$ cat src/rtl/prior_arbiter_ctrl.sv
// ---------------------------------------------------------------------------
// prior_arbiter_ctrl
//
// Purpose:
//   Sequential arbiter that hands a shared resource (bus, ALU, memory port)
//   to one of N requesters. A grant is held until the owner signals done,
//   withdraws its request, or reaches the hold limit. Every grant is followed
//   by exactly one dead cycle (GAP) before the next grant can appear, so the
//   datapath select mux driven by gnt_id never switches owners back-to-back.
//
// Build option:
//   ROUND_ROBIN_EN  defined   -> rotating priority. The search starts just
//                                below the most recent owner and wraps modulo
//                                N, so the last owner has the lowest priority.
//                   undefined -> fixed priority, the highest index wins.
//   The port list and the cycle timing are the same in both builds.
//
// Parameters:
//   N         number of requesters (2..32)
//   ID_W      width of gnt_id, equal to clog2(N)
//   MAX_HOLD  maximum number of cycles a grant stays visible (2..255)
//
// Ports:
//   clk        in   1     rising-edge clock
//   rst        in   1     asynchronous reset, active-high
//   req        in   N     request vector, req[i]=1 -> requester i wants access
//   done       in   1     current owner finished (looked at only in GRANT)
//   gnt        out  N     one-hot grant, registered
//   gnt_id     out  ID_W  binary index of the owner, 0 when gnt_valid=0
//   gnt_valid  out  1     high while a grant is active (equals |gnt)
//   timeout    out  1     one-cycle pulse when the hold limit revoked a grant
// ---------------------------------------------------------------------------
module prior_arbiter_ctrl #(
  parameter int N        = 8,
  parameter int ID_W     = 3,
  parameter int MAX_HOLD = 16
) (
  input  logic            clk,
  input  logic            rst,
  input  logic [N-1:0]    req,
  input  logic            done,
  output logic [N-1:0]    gnt,
  output logic [ID_W-1:0] gnt_id,
  output logic            gnt_valid,
  output logic            timeout
);

  typedef enum logic [1:0] {
    ST_IDLE  = 2'b00,
    ST_GRANT = 2'b01,
    ST_GAP   = 2'b10
  } state_t;

  // Last legal hold count value; reaching it while still granted revokes.
  localparam logic [7:0]   HOLD_LAST = 8'(MAX_HOLD - 1);
  localparam logic [N-1:0] ONE_HOT0  = {{(N-1){1'b0}}, 1'b1};

  // Registered state and outputs
  state_t          state_r;
  logic [N-1:0]    gnt_r;
  logic [ID_W-1:0] gnt_id_r;
  logic            gnt_valid_r;
  logic            timeout_r;
  logic [7:0]      hold_cnt_r;
  logic [ID_W-1:0] last_id_r;

  // Next-state values
  state_t          state_s;
  logic [N-1:0]    gnt_s;
  logic [ID_W-1:0] gnt_id_s;
  logic            gnt_valid_s;
  logic            timeout_s;
  logic [7:0]      hold_cnt_s;
  logic [ID_W-1:0] last_id_s;

  // Arbitration result
  logic            any_req_s;
  logic [ID_W-1:0] win_s;

`ifdef ROUND_ROBIN_EN
  localparam logic [ID_W:0] N_W = (ID_W+1)'(N);

  // Rotating search: last-1, last-2, ... wrapping modulo N, ending at last.
  // The index is formed one bit wider than ID_W so last+N never overflows.
  function automatic logic [ID_W-1:0] pick_winner(
    input logic [N-1:0]    r,
    input logic [ID_W-1:0] last
  );
    logic [ID_W-1:0] w;
    logic            found;
    logic [ID_W:0]   t;
    w     = '0;
    found = 1'b0;
    for (int k = 1; k <= N; k++) begin
      t = {1'b0, last} + N_W - (ID_W+1)'(k);
      if (t >= N_W) begin
        t = t - N_W;
      end else begin
        t = t;
      end
      if (!found && r[t[ID_W-1:0]]) begin
        w     = t[ID_W-1:0];
        found = 1'b1;
      end else begin
        w     = w;
        found = found;
      end
    end
    return w;
  endfunction

  // Winner selection with rotating priority
  always_comb begin
    win_s = pick_winner(req, last_id_r);
  end
`else
  // Fixed priority: the last set bit seen while scanning upward is the
  // highest index, which is the winner.
  function automatic logic [ID_W-1:0] pick_winner(input logic [N-1:0] r);
    logic [ID_W-1:0] w;
    w = '0;
    for (int i = 0; i < N; i++) begin
      if (r[i]) begin
        w = ID_W'(i);
      end else begin
        w = w;
      end
    end
    return w;
  endfunction

  // last_id is still tracked in this build but does not steer selection.
  logic unused_last_id;
  assign unused_last_id = ^last_id_r;

  // Winner selection with fixed priority
  always_comb begin
    win_s = pick_winner(req);
  end
`endif

  assign any_req_s = |req;

  // Next-state and next-output computation
  always_comb begin
    state_s     = state_r;
    gnt_s       = gnt_r;
    gnt_id_s    = gnt_id_r;
    gnt_valid_s = gnt_valid_r;
    timeout_s   = 1'b0;
    hold_cnt_s  = hold_cnt_r;
    last_id_s   = last_id_r;

    case (state_r)
      // IDLE and GAP arbitrate identically; GAP simply always leaves.
      ST_IDLE, ST_GAP: begin
        if (any_req_s) begin
          state_s     = ST_GRANT;
          gnt_s       = ONE_HOT0 << win_s;
          gnt_id_s    = win_s;
          gnt_valid_s = 1'b1;
          hold_cnt_s  = 8'd0;
        end else begin
          state_s     = ST_IDLE;
          gnt_s       = '0;
          gnt_id_s    = '0;
          gnt_valid_s = 1'b0;
        end
      end

      // Release conditions in priority order: done, withdrawal, hold limit.
      // Other requesters are ignored here (no preemption).
      ST_GRANT: begin
        if (done) begin
          state_s     = ST_GAP;
          gnt_s       = '0;
          gnt_id_s    = '0;
          gnt_valid_s = 1'b0;
          last_id_s   = gnt_id_r;
        end else if (!req[gnt_id_r]) begin
          state_s     = ST_GAP;
          gnt_s       = '0;
          gnt_id_s    = '0;
          gnt_valid_s = 1'b0;
          last_id_s   = gnt_id_r;
        end else if (hold_cnt_r == HOLD_LAST) begin
          state_s     = ST_GAP;
          gnt_s       = '0;
          gnt_id_s    = '0;
          gnt_valid_s = 1'b0;
          timeout_s   = 1'b1;
          last_id_s   = gnt_id_r;
        end else begin
          state_s     = ST_GRANT;
          hold_cnt_s  = hold_cnt_r + 8'd1;
        end
      end

      // Unused encoding: fall back to IDLE with everything cleared.
      default: begin
        state_s     = ST_IDLE;
        gnt_s       = '0;
        gnt_id_s    = '0;
        gnt_valid_s = 1'b0;
        timeout_s   = 1'b0;
        hold_cnt_s  = 8'd0;
        last_id_s   = '0;
      end
    endcase
  end

  // State and output registers, cleared immediately by rst
  always_ff @(posedge clk or posedge rst) begin
    if (rst) begin
      state_r     <= ST_IDLE;
      gnt_r       <= '0;
      gnt_id_r    <= '0;
      gnt_valid_r <= 1'b0;
      timeout_r   <= 1'b0;
      hold_cnt_r  <= 8'd0;
      last_id_r   <= '0;
    end else begin
      state_r     <= state_s;
      gnt_r       <= gnt_s;
      gnt_id_r    <= gnt_id_s;
      gnt_valid_r <= gnt_valid_s;
      timeout_r   <= timeout_s;
      hold_cnt_r  <= hold_cnt_s;
      last_id_r   <= last_id_s;
    end
  end

  assign gnt       = gnt_r;
  assign gnt_id    = gnt_id_r;
  assign gnt_valid = gnt_valid_r;
  assign timeout   = timeout_r;

endmodule

$ cat config.mk
export PLATFORM = asap7
export DESIGN_NAME = prior_arbiter_ctrl
export DESIGN_NICKNAME = d
export VERILOG_FILES = /design/src/rtl/prior_arbiter_ctrl.sv
export SDC_FILE = /design/constraint.sdc
export NUM_CORES = 1
export LEC_CHECK = 0
export BUFFER_PORTS_ARGS = -buffer_cell BUFx2_ASAP7_75t_R
export CELL_PAD_IN_SITES_DETAIL_PLACEMENT = 0
export CELL_PAD_IN_SITES_GLOBAL_PLACEMENT = 2
export CORE_UTILIZATION = 40
export CORNER = WC
export DETAILED_ROUTE_END_ITERATION = 10
export GPL_TIMING_DRIVEN = 0
export HOLD_SLACK_MARGIN = 5.0
export PLACE_DENSITY = 0.95
export SYNTH_ARGS = -nofsm -noshare
export SYNTH_HDL_FRONTEND = slang
export SYNTH_SLANG_ARGS = --single-unit
$ cat constraint.sdc
# times in ps, capacitances in fF
create_clock -name clk -period 1030 [get_ports clk]
set_clock_uncertainty 15 [all_clocks]
set_input_delay 103 -clock clk [delete_from_list [all_inputs] [get_ports clk]]
set_output_delay 103 -clock clk [all_outputs]
set_load 0.5 [all_outputs]
==> results of run 1 <==
## Yosys cell counts, types with 2 or more instances
cell type / instances
OR2x2: 3
AND4x1: 4
INVx1: 29
AND3x1: 8
AND5x1: 4
OA211x2: 4
AO32x1: 10
DFFASRHQNx1: 23
BUFx2: 8
AO21x1: 11
OA21x2: 2
AND2x2: 9
AO221x2: 3
OR3x1: 3
AO21x2: 4
INVx2: 2
OR4x1: 2
BUFx3: 4
NOR2x1: 5
NAND2x1: 7
## layout make-up
cell class / count / area (um2) / share of cell area
multi-input cells: 85 / 8.81 / 0.353
clock buffers: 4 / 0.423 / 0.0170
plain buffers: 13 / 1.08 / 0.0433
flip-flops and latches: 23 / 8.72 / 0.350
well taps: 50 / 1.46 / 0.0585
inverters: 32 / 1.46 / 0.0585
repair buffers: 25 / 1.97 / 0.0790
tie cells: 23 / 1.01 / 0.0404
## how the worst min path moves through the flow
stage / startpoint / endpoint / slack, ps / depth (start not counted)
2_1_floorplan: gnt[4]$_DFFE_PP0P_ / gnt[4]$_DFFE_PP0P_ / 86 / 2
3_3_place_gp: gnt[4]$_DFFE_PP0P_ / gnt[4]$_DFFE_PP0P_ / 88 / 2
3_5_place_dp: gnt_valid$_DFFE_PP0P_ / gnt_valid$_DFFE_PP0P_ / 89 / 2
4_1_cts: req[4] / gnt[4]$_DFFE_PP0P_ / 59 / 3
5_1_grt: rst / hold_cnt_r[2]$_DFFE_PP0P_ / 9 / 2
6_report: rst / hold_cnt_r[2]$_DFFE_PP0P_ / 13 / 2
## logic make-up after synthesis
kind of cell | Yosys count | synth area share
compound gates | 37 | 0.215
buf+inv | 45 | 0.126
flops | 23 | 0.434
other cells | 1 | 0.00218
simple gates | 48 | 0.223
## report_power, final
group | switching [mW] | total (mW) | leakage (nW) | internal, mW
sequential | 0.00431 | 0.0248 | 45.7 | 0.0204
clock | 0.00641 | 0.0120 | 7.07 | 0.00555
combinational | 0.0174 | 0.0356 | 204 | 0.0179
total | 0.0282 | 0.0723 | 257 | 0.0439
## worst reg2reg max path: cells and delay by family, from the launching register on
kind | cells | stage delay, ps
DFF | 1 | 138
AOI/OAI and AO/OA | 3 | 166
and+or+nand+nor | 2 | 120
## per-stage QoR
step,hold slack (ps),worst slack [ps],std cells
after floorplan,85.6,609,176
after global placement,88.0,570,249
after detailed placement,89.1,569,249
after CTS,59.2,565,253
after global routing,9.02,552,255
final,12.9,565,255
## sequential cells by signal (all words and copies together) (netlist names)
name,count
timeout,1
gnt_id,3
hold_cnt_r,8
gnt_valid,1
gnt,8
state_r,2
## layer usage
metal,up-vias,GRT usage
M7,-,0
M5,0,0.0233
M4,15,0.0233
M1,605,-
M2,886,0.129
M3,96,0.140
M6,0,0
==> metrics, run 1 <==
# resized after CTS 0; Starting Density 0.424; Max clock buf depth 2; Worst setup EP type flip-flop; Mean Syn Cell Area between 0.1 and 0.15 um2; pin count of the biggest net entering global routing 24; num rows 25; reg2reg end hold_cnt_r[6]$_DFFE_PP0P_; #FFs+latches synth 23; Critical-path top delay cell DFFASRHQNx1; I/O pins 24; Worst Tran Pin Value 93.5 ps; number of max-cap violations 0; status finished, final reports clean; Leakage Power roughly 260 nW; initial DRC count 26; cts bufs inserted 3; sum of buffers and inverters on the critical path 0; RSZ-0062 raised after global routing false; Worst-Skew Late Latency about 74 ps; Post-DP Area 24.2 um2; routed wl M4 40 um; Finished Cell Area approximately 25 um2; Via density 6.28; type of origin of the critical path flip-flop; share of cells above drive strength 1 0.371; Post-Route WL ~400 um; Seq/Total Area, Yosys 0.434; dominant cells by area after synthesis DFFASRHQNx1 (43%), INVx1 (6.3%), AO32x1 (5.8%), AO21x1 (4.8%), AND2x2 (3.9%); maximum vdd ir drop between 0.7 and 0.8 mV; leading area contributor after synthesis DFFASRHQNx1; Routed Antenna Nets 0; reg2reg start hold_cnt_r[0]$_DFFE_PP0P_; Clock transition at path regs ~65 ps; Slew HR 0.708; CP Class reg -> reg; top layer in use M5; crit-path cells OR4x1 -> OA222x2 -> NAND2x1 -> AO21x2 -> AO221x2; CP Capture Point hold_cnt_r[6]$_DFFE_PP0P_; die height about 9 um; vias in the first global route 1,554; GRT Total Usage 0.0650; crit-path max FO 7; post-route setup TNS 0 ps; DP HPWL between 300 and 400 um; WL M3 a little over 200 um; RePlAce Congestion 0.504; Slowest Stage Delay on Critical Path between 100 and 150 ps; Cell variety after synth 29; Final Power between 0.07 and 0.08 mW; CTS tree built; Syn Inst Count 154; R2R cell count 5; # diodes 0; gr ovfl total 0; DRC viols 0; CTS Hold Bufs 0; die span in x roughly 9 um; Critical Path Stages 5; TritonRoute pass-1 iters 2; M2 WL around 140 um; final core occ 0.526; period utilization 0.452; wire per inst roughly 1.6 um; PortBufs 23; fin crit period between 400 and 500 ps; CP top delay family compound AO/OA/AOI/OAI gates; clock root buffer BUFx2; fill count 272; final-stage net count 217; Async S/R FF share, synth 1.00; Core ar. around 47 um2; clock sinks 23; worst reg-to-reg setup slack approximately 560 ps; Top FF cell, synth DFFASRHQNx1; H-Tree Depth 1; crit path launch hold_cnt_r[0]$_DFFE_PP0P_; setup bufs post-CTS 0; Setup violations, final 0; highest clock rate roughly 2.1 GHz; power density over the cells slightly below 3000 nW/um2; commonest non-fill, non-tap cell in the layout BUFx2; via count 1,602; Slew Viols, Final 0; worst path required time roughly 1100 ps; Synth-to-Final Area Change 23.9%; arrival time worst endpoint about 500 ps; die area just over 80 um2; mapped cell area 20.1 um2; most frequent cells in the layout BUFx2 (34), INVx1 (29), DFFASRHQNx1 (23), TIEHIx1 (23), AO21x1 (11); Min-Delay Path Class in -> async; Hold Vio Cnt, Final 0; global-route wire length before repair between 600 and 700 um; Synthesis Warnings 1; top cell type's share of synthesized area 0.434
No activity file was read; power rests on OpenSTA's default activity.
==> run 2, diff against run 1 <==
--- a/config.mk
+++ b/config.mk
@@ -5,15 +5,16 @@
 export SDC_FILE = /design/constraint.sdc
 export NUM_CORES = 1
 export LEC_CHECK = 0
+export ABC_AREA = 1
 export BUFFER_PORTS_ARGS = -buffer_cell BUFx2_ASAP7_75t_R
 export CELL_PAD_IN_SITES_DETAIL_PLACEMENT = 0
 export CELL_PAD_IN_SITES_GLOBAL_PLACEMENT = 2
-export CORE_UTILIZATION = 40
+export CORE_UTILIZATION = 38
 export CORNER = WC
 export DETAILED_ROUTE_END_ITERATION = 10
 export GPL_TIMING_DRIVEN = 0
 export HOLD_SLACK_MARGIN = 5.0
-export PLACE_DENSITY = 0.95
+export PLACE_DENSITY = 0.91
 export SYNTH_ARGS = -nofsm -noshare
 export SYNTH_HDL_FRONTEND = slang
 export SYNTH_SLANG_ARGS = --single-unit
==> constraint.sdc (replaced) <==
# times in ps, capacitances in fF
create_clock -name clk -period 470 [get_ports clk]
set_clock_uncertainty 15 [all_clocks]
set_input_delay 47 -clock clk [delete_from_list [all_inputs] [get_ports clk]]
set_output_delay 47 -clock clk [all_outputs]
set_load 0.5 [all_outputs]
==> run 2 against run 1 <==
  * Worst hold slack barely moved
  * Core utilization is 3.5 points lower
  * Combinational power rose to 2.7 times the previous value
  * Highest routed layer unchanged
  * Global-route usage down 1.3 points
  * Critical endpoint is now hold_cnt_r[3]$_DFFE_PP0P_
  * Synthesized area grew 6.5%
  * Final area rose by 7.1%
  * Via count is 8.9% lower
==> metrics, run 2 <==
top cell type's share of synthesized area 0.407 (was 0.434); GRT Total Usage 0.0519 (was 0.0650); die height 9.50 um (was 9.09 um); Worst setup EP type flip-flop (unchanged); Clock transition at path regs 58 ps (was 65 ps); Worst-Skew Late Latency 71 ps (was 74 ps); Reg area 8.72 um2 (unchanged); DP HPWL 280 um (was 310 um); pin count of the biggest net entering global routing 24 (unchanged); Leakage Power 265 nW (was 257 nW); cts bufs inserted 3 (unchanged); Async S/R FF share, synth 1.00 (unchanged); Post-Route WL 354 um (was 398 um); num rows 27 (was 25); # diodes 0 (unchanged); area of the multi-input gates 10.7 um2 (was 8.81 um2); Finished Cell Area 26.7 um2 (was 24.9 um2); maximum vdd ir drop 1.78 mV (was 0.745 mV); crit-path cells NOR2x2 -> NAND3x2 -> NOR2x1 -> NOR3x1 -> OAI21x1 -> BUFx3 -> OAI21x1 (was OR4x1 -> OA222x2 -> NAND2x1 -> AO21x2 -> AO221x2); share of cells above drive strength 1 0.282 (was 0.371); clock sinks 23 (unchanged); arrival time worst endpoint 472 ps (was 498 ps); worst path required time 506 ps (was 1062 ps); Synthesis Warnings 1 (unchanged); DRC viols 0 (unchanged); RSZ-0062 raised after global routing false (unchanged); Slowest Stage Delay on Critical Path 129 ps (was 138 ps); type of origin of the critical path flip-flop (unchanged); via count 1,459 (was 1,602); Synth-to-Final Area Change 24.7% (was 23.9%); CP top delay family simple AND/OR/NAND/NOR gates (was compound AO/OA/AOI/OAI gates); global-route wire length before repair 599 um (was 664 um); vias in the first global route 1,368 (was 1,554); Mean Syn Cell Area 0.135 um2 (was 0.131 um2); status finished, final reports clean (unchanged); Top FF cell, synth DFFASRHQNx1 (unchanged); RePlAce Congestion 0.537 (was 0.504); CTS tree built (unchanged); Critical-path top delay cell DFFASRHQNx1 (unchanged); Core ar. 54.3 um2 (was 47.4 um2); gr ovfl total 0 (unchanged); Max clock buf depth 2 (unchanged); wire per inst 1.31 um (was 1.56 um); H-Tree Depth 1 (unchanged); CP Class reg -> reg (unchanged); most frequent cells in the layout BUFx2 (31), INVx1 (30), OAI21x1 (25), DFFASRHQNx1 (23), TIEHIx1 (23) (was BUFx2 (34), INVx1 (29), DFFASRHQNx1 (23), TIEHIx1 (23), AO21x1 (11)); synth cell count leaders INVx1 (31), OAI21x1 (25), DFFASRHQNx1 (23) (was INVx1 (29), DFFASRHQNx1 (23), AO21x1 (11)); dominant cells by area after synthesis DFFASRHQNx1 (41%), OAI21x1 (14%), INVx1 (6.3%), NOR2x1 (5.3%), AND2x2 (4.1%) (was DFFASRHQNx1 (43%), INVx1 (6.3%), AO32x1 (5.8%), AO21x1 (4.8%), AND2x2 (3.9%)); Starting Density 0.394 (was 0.424); mapped cell area 21.4 um2 (was 20.1 um2); Via density 5.40 (was 6.28); Hold Vio Cnt, Final 0 (unchanged); initial DRC count 52 (was 26); Seq/Total Area, Yosys 0.407 (was 0.434); most used cell, CP OAI21x1; Post-DP Area 25.6 um2 (was 24.2 um2); Worst Tran Pin Value 91.8 ps (was 93.5 ps); commonest non-fill, non-tap cell in the layout BUFx2 (unchanged); power density over the cells 6490 nW/um2 (was 2900 nW/um2); I/O pins 24 (unchanged); fin crit period 436 ps (was 465 ps); fill count 329 (was 272); Slew HR 0.713 (was 0.708); #FFs+latches synth 23 (unchanged); Cell variety after synth 24 (was 29); leading area contributor after synthesis DFFASRHQNx1 (unchanged); Routed Antenna Nets 0 (unchanged); post-route setup TNS 0 ps (unchanged); Syn Inst Count 159 (was 154); TritonRoute pass-1 iters 2 (unchanged); sum of buffers and inverters on the critical path 1 (was 0); clock root buffer BUFx2 (unchanged); die span in x 9.50 um (was 9.09 um); final-stage net count 228 (was 217); most common cell in the synthesized netlist INVx1 (unchanged); die area 90.3 um2 (was 82.6 um2); Setup violations, final 0 (unchanged); Slew Viols, Final 0 (unchanged); period utilization 0.928 (was 0.452); number of max-cap violations 0 (unchanged); PortBufs 23 (unchanged); crit-path max FO 4 (was 7); highest clock rate 2.29 GHz (was 2.15 GHz); Min-Delay Path Class in -> reg (was in -> async)
[run 2: changes by cell type after synthesis, sizes merged, moves of 5 or more]
cell	before	now
AND3	9	0
OAI21	0	25
AO32	10	0
AOI21	0	5
NOR2	5	18
BUF	13	2
AO21	15	10
[run 2: routing by layer]
layer / GRT usage / vias up / wire length [um]
M5: 0.0173 / 0 / 13
M6: 0 / 0 / 0
M2: 0.123 / 792 / 153
M4: 0.0170 / 18 / 24
M1: - / 594 / -
M7: 0 / - / 0
M3: 0.0972 / 55 / 162
[run 2: path summary, 6_finish.rpt]
kind | slack [ps] | endpoint | cells after the start | startpoint
hold / removal | 13 | gnt_id[0]$_DFFE_PP0P_ | 4 | req[6]
setup reg to reg | 34 | hold_cnt_r[3]$_DFFE_PP0P_ | 7 | hold_cnt_r[0]$_DFFE_PP0P_
hold reg to reg | 69 | gnt[2]$_DFFE_PP0P_ | 1 | gnt[2]$_DFFE_PP0P_
min in group asynchronous | 17 | hold_cnt_r[4]$_DFFE_PP0P_ | 4 | rst
max in group asynchronous | 339 | hold_cnt_r[5]$_DFFE_PP0P_ | 5 | rst
setup / recovery | 34 | hold_cnt_r[3]$_DFFE_PP0P_ | 7 | hold_cnt_r[0]$_DFFE_PP0P_
[run 2: per-stage QoR]
stage,setup WS [ps],power (mW),util,hold slack (ps),cells
3_3_place_gp,-14.2,0.150,0.472,69.8,258
3_5_place_dp,-15.8,0.150,0.472,69.7,258
4_1_cts,9.19,0.173,0.481,12.8,265
2_1_floorplan,32.8,0.132,-,42.8,181
6_report,33.7,0.173,0.491,12.8,270
5_1_grt,13.1,0.182,0.491,12.0,270
[run 2: power breakdown]
group | switching (mW) | internal (mW) | leakage, nW | total [mW]
combinational | 0.0577 | 0.0389 | 216 | 0.0968
clock | 0.0132 | 0.00677 | 3.77 | 0.0199
sequential | 0.00964 | 0.0466 | 45.8 | 0.0563
total | 0.0805 | 0.0923 | 265 | 0.173
[run 2: area by class of cell]
cell class	instances	share of cell area
well taps	54	0.0590
plain buffers	2	0.0131
repair buffers	31	0.0913
flip-flops and latches	23	0.327
tie cells	23	0.0377
inverters	34	0.0612
clock buffers	4	0.0109
multi-input cells	99	0.400
[run 2: logic make-up after synthesis]
logic type	count (synthesis)	synth area share
other cells	1	0.00204
simple gates	54	0.262
buf+inv	36	0.0920
flops	23	0.407
compound gates	45	0.236
[run 2: repair_timing]
item,in CTS,in global routing
endpoints found under the hold margin,1,3
setup buffers,2,1
hold buffers,1,2
pin swaps,1,0
setup endpoints to repair,1,7
gates cloned,0,0
gates resized for setup,0,1
[run 2: worst min-delay path: cells and delay by family]
family,cells,cell delay (ps)
AO/OA/AOI/OAI,2,43
buffers and inverters,2,42
==> run 3, diff against run 2 <==
==> constraint.sdc (replaced) <==
# times in ps, capacitances in fF
create_clock -name clk -period 460 [get_ports clk]
set_clock_uncertainty 15 [all_clocks]
set_input_delay 46 -clock clk [delete_from_list [all_inputs] [get_ports clk]]
set_output_delay 46 -clock clk [all_outputs]
set_load 0.5 [all_outputs]
==> run 3 against run 2 <==
  * Die area did not move
  * Sequential cell count did not move
  * Sequential share of layout area barely moved
  * Cell count did not move
  * Largest cell class unchanged
  * Core utilization barely moved
  * Worst setup slack got worse by 14 ps
  * Fmax fell by 0.85%
  * Worst hold slack got worse by 1.1 ps
==> metrics, run 3 (synthesis results as in run 2) <==
cts bufs inserted 3 (unchanged); worst path required time 496 ps (was 506 ps); Switch Pwr 0.0824 mW (was 0.0805 mW); power density over the cells 6640 nW/um2 (was 6490 nW/um2); DP Worst Slack -25.8 ps (was -15.8 ps); DRC viols 0 (unchanged); RePlAce Congestion 0.537 (unchanged); Switching Share 0.466 (was 0.465); reg2reg start hold_cnt_r[0]$_DFFE_PP0P_ (unchanged); clock sinks 23 (unchanged); Slew Viols, Final 0 (unchanged); WL M3 162 um (unchanged); Synth-to-Final Area Change 24.6% (was 24.7%); Setup violations, final 0 (unchanged); Reg area 8.72 um2 (unchanged); arrival time worst endpoint 476 ps (was 472 ps); Clock transition at path regs 59 ps (was 58 ps); Routed Antenna Nets 0 (unchanged); CP Capture Point hold_cnt_r[3]$_DFFE_PP0P_ (unchanged); Worst Tran Pin Value 115 ps (was 91.8 ps); RSZ-0062 raised after global routing false (unchanged); R2R cell count 7 (unchanged); logic gate share of total power 0.566 (was 0.559); pin count of the biggest net entering global routing 24 (unchanged); highest clock rate 2.27 GHz (was 2.29 GHz); hold slack 11.8 ps (was 12.8 ps); internal power 0.0943 mW (was 0.0923 mW); # diodes 0 (unchanged); type of origin of the critical path flip-flop (unchanged); period utilization 0.957 (was 0.928); initial DRC count 43 (was 52); share of cells above drive strength 1 0.278 (was 0.282); Seq pwr share 0.318 (was 0.325); Post-Route WL 356 um (was 354 um); Starting Density 0.394 (unchanged); H-Tree Depth 1 (unchanged); GRT Total Usage 0.0523 (was 0.0519); routed wl M4 29 um (was 24 um); Final Power 0.177 mW (was 0.173 mW); Hold Path Origin req[6] (unchanged); num rows 27 (unchanged); via count 1,477 (was 1,459); fin crit period 440 ps (was 436 ps); gr ovfl total 0 (unchanged); number of max-cap violations 0 (unchanged); global-route wire length before repair 603 um (was 599 um); Slew HR 0.639 (was 0.713); Worst setup EP type flip-flop (unchanged); DP HPWL 280 um (unchanged); final-stage net count 228 (unchanged); M2 WL 150 um (was 153 um); crit-path max FO 4 (unchanged); Min-Delay Path Class in -> reg (unchanged); Max clock buf depth 2 (unchanged); area of the multi-input gates 10.7 um2 (unchanged); CTS tree built (unchanged); worst reg-to-reg setup slack 20 ps (was 34 ps); die span in x 9.50 um (unchanged); Leakage Power 265 nW (about the same); PortBufs 23 (unchanged); maximum vdd ir drop 1.82 mV (was 1.78 mV); crit path launch hold_cnt_r[0]$_DFFE_PP0P_ (unchanged); reg2reg end hold_cnt_r[3]$_DFFE_PP0P_ (unchanged); CP Class reg -> reg (unchanged); vias in the first global route 1,379 (was 1,368); TritonRoute pass-1 iters 2 (unchanged); status finished, final reports clean (unchanged); Hold Vio Cnt, Final 0 (unchanged); wire per inst 1.32 um (was 1.31 um); fin worst setup slack 20.0 ps (was 33.7 ps); Via density 5.47 (was 5.40); I/O pins 24 (unchanged); clock root buffer BUFx2 (unchanged); die height 9.50 um (unchanged); # resized after CTS 0 (unchanged); Core ar. 54.3 um2 (unchanged); Clock power frac 0.116 (was 0.115); Worst-Skew Late Latency 72 ps (was 71 ps); die area 90.3 um2 (unchanged); most frequent cells in the layout INVx1 (31), BUFx2 (31), OAI21x1 (25), DFFASRHQNx1 (23), TIEHIx1 (23) (was BUFx2 (31), INVx1 (30), OAI21x1 (25), DFFASRHQNx1 (23), TIEHIx1 (23)); worst hold stages 4 (unchanged); fill count 332 (was 329)
==> run 3: power groups by stage <==
| stage | registers (mW) | clock network, mW | logic [mW] |
|---|---|---|---|
| floorplan | 0.0578 | 0 | 0.0774 |
| global placement | 0.0590 | 0 | 0.0938 |
| detailed placement | 0.0590 | 0 | 0.0941 |
| CTS | 0.0563 | 0.0212 | 0.101 |
| global route | 0.0569 | 0.0227 | 0.106 |
| finish | 0.0562 | 0.0205 | 0.100 |
==> run 3: metal layers <==
layer	up-vias	GRT usage	part of all wire
M1	594	-	-
M2	802	0.122	0.42
M3	63	0.0979	0.46
M4	18	0.0188	0.081
M5	0	0.0173	0.037
M6	0	0	0
M7	-	0	0
==> run 3: cell type report <==
| type | instances | area share |
|---|---|---|
| plain buffers | 2 | 0.0131 |
| clock buffers | 4 | 0.0109 |
| inverters | 34 | 0.0607 |
| multi-input cells | 99 | 0.400 |
| flip-flops and latches | 23 | 0.327 |
| well taps | 54 | 0.0590 |
| tie cells | 23 | 0.0377 |
| repair buffers | 31 | 0.0913 |
==> run 3: critical path, stage by stage (launching register included) <==
cell and delay [ps]:
DFFASRHQNx1 129, NOR2x2 48, NAND3x2 36, NOR2x1 44, NOR3x1 45, OAI21x1 33, BUFx3 46, OAI21x1 21
==> run 3: how the worst min path moves through the flow <==
stage | end | slack, ps
floorplan | gnt_id[0]$_DFFE_PP0P_ | 42
CTS | gnt_id[0]$_DFFE_PP0P_ | 12
finish | gnt_id[0]$_DFFE_PP0P_ | 12
global route | gnt_id[0]$_DFFE_PP0P_ | 11
global placement | gnt[2]$_DFFE_PP0P_ | 70
detailed placement | gnt[2]$_DFFE_PP0P_ | 70
==> run 3: repair_timing <==
item	CTS	global route
hold buffers	1	2
setup endpoints to repair	8	0
endpoints found under the hold margin	1	3
setup buffers	3	0
==> run 3: metrics by stage <==
stage / area (um2) / TNS (ps) / std cells / utilization
2_1_floorplan: 22.4 / 0 / 181 / -
3_3_place_gp: 25.6 / -24.2 / 258 / 0.472
3_5_place_dp: 25.6 / -25.9 / 258 / 0.472
4_1_cts: 26.2 / 0 / 266 / 0.483
5_1_grt: 26.7 / 0 / 270 / 0.491
6_report: 26.7 / 0 / 270 / 0.491
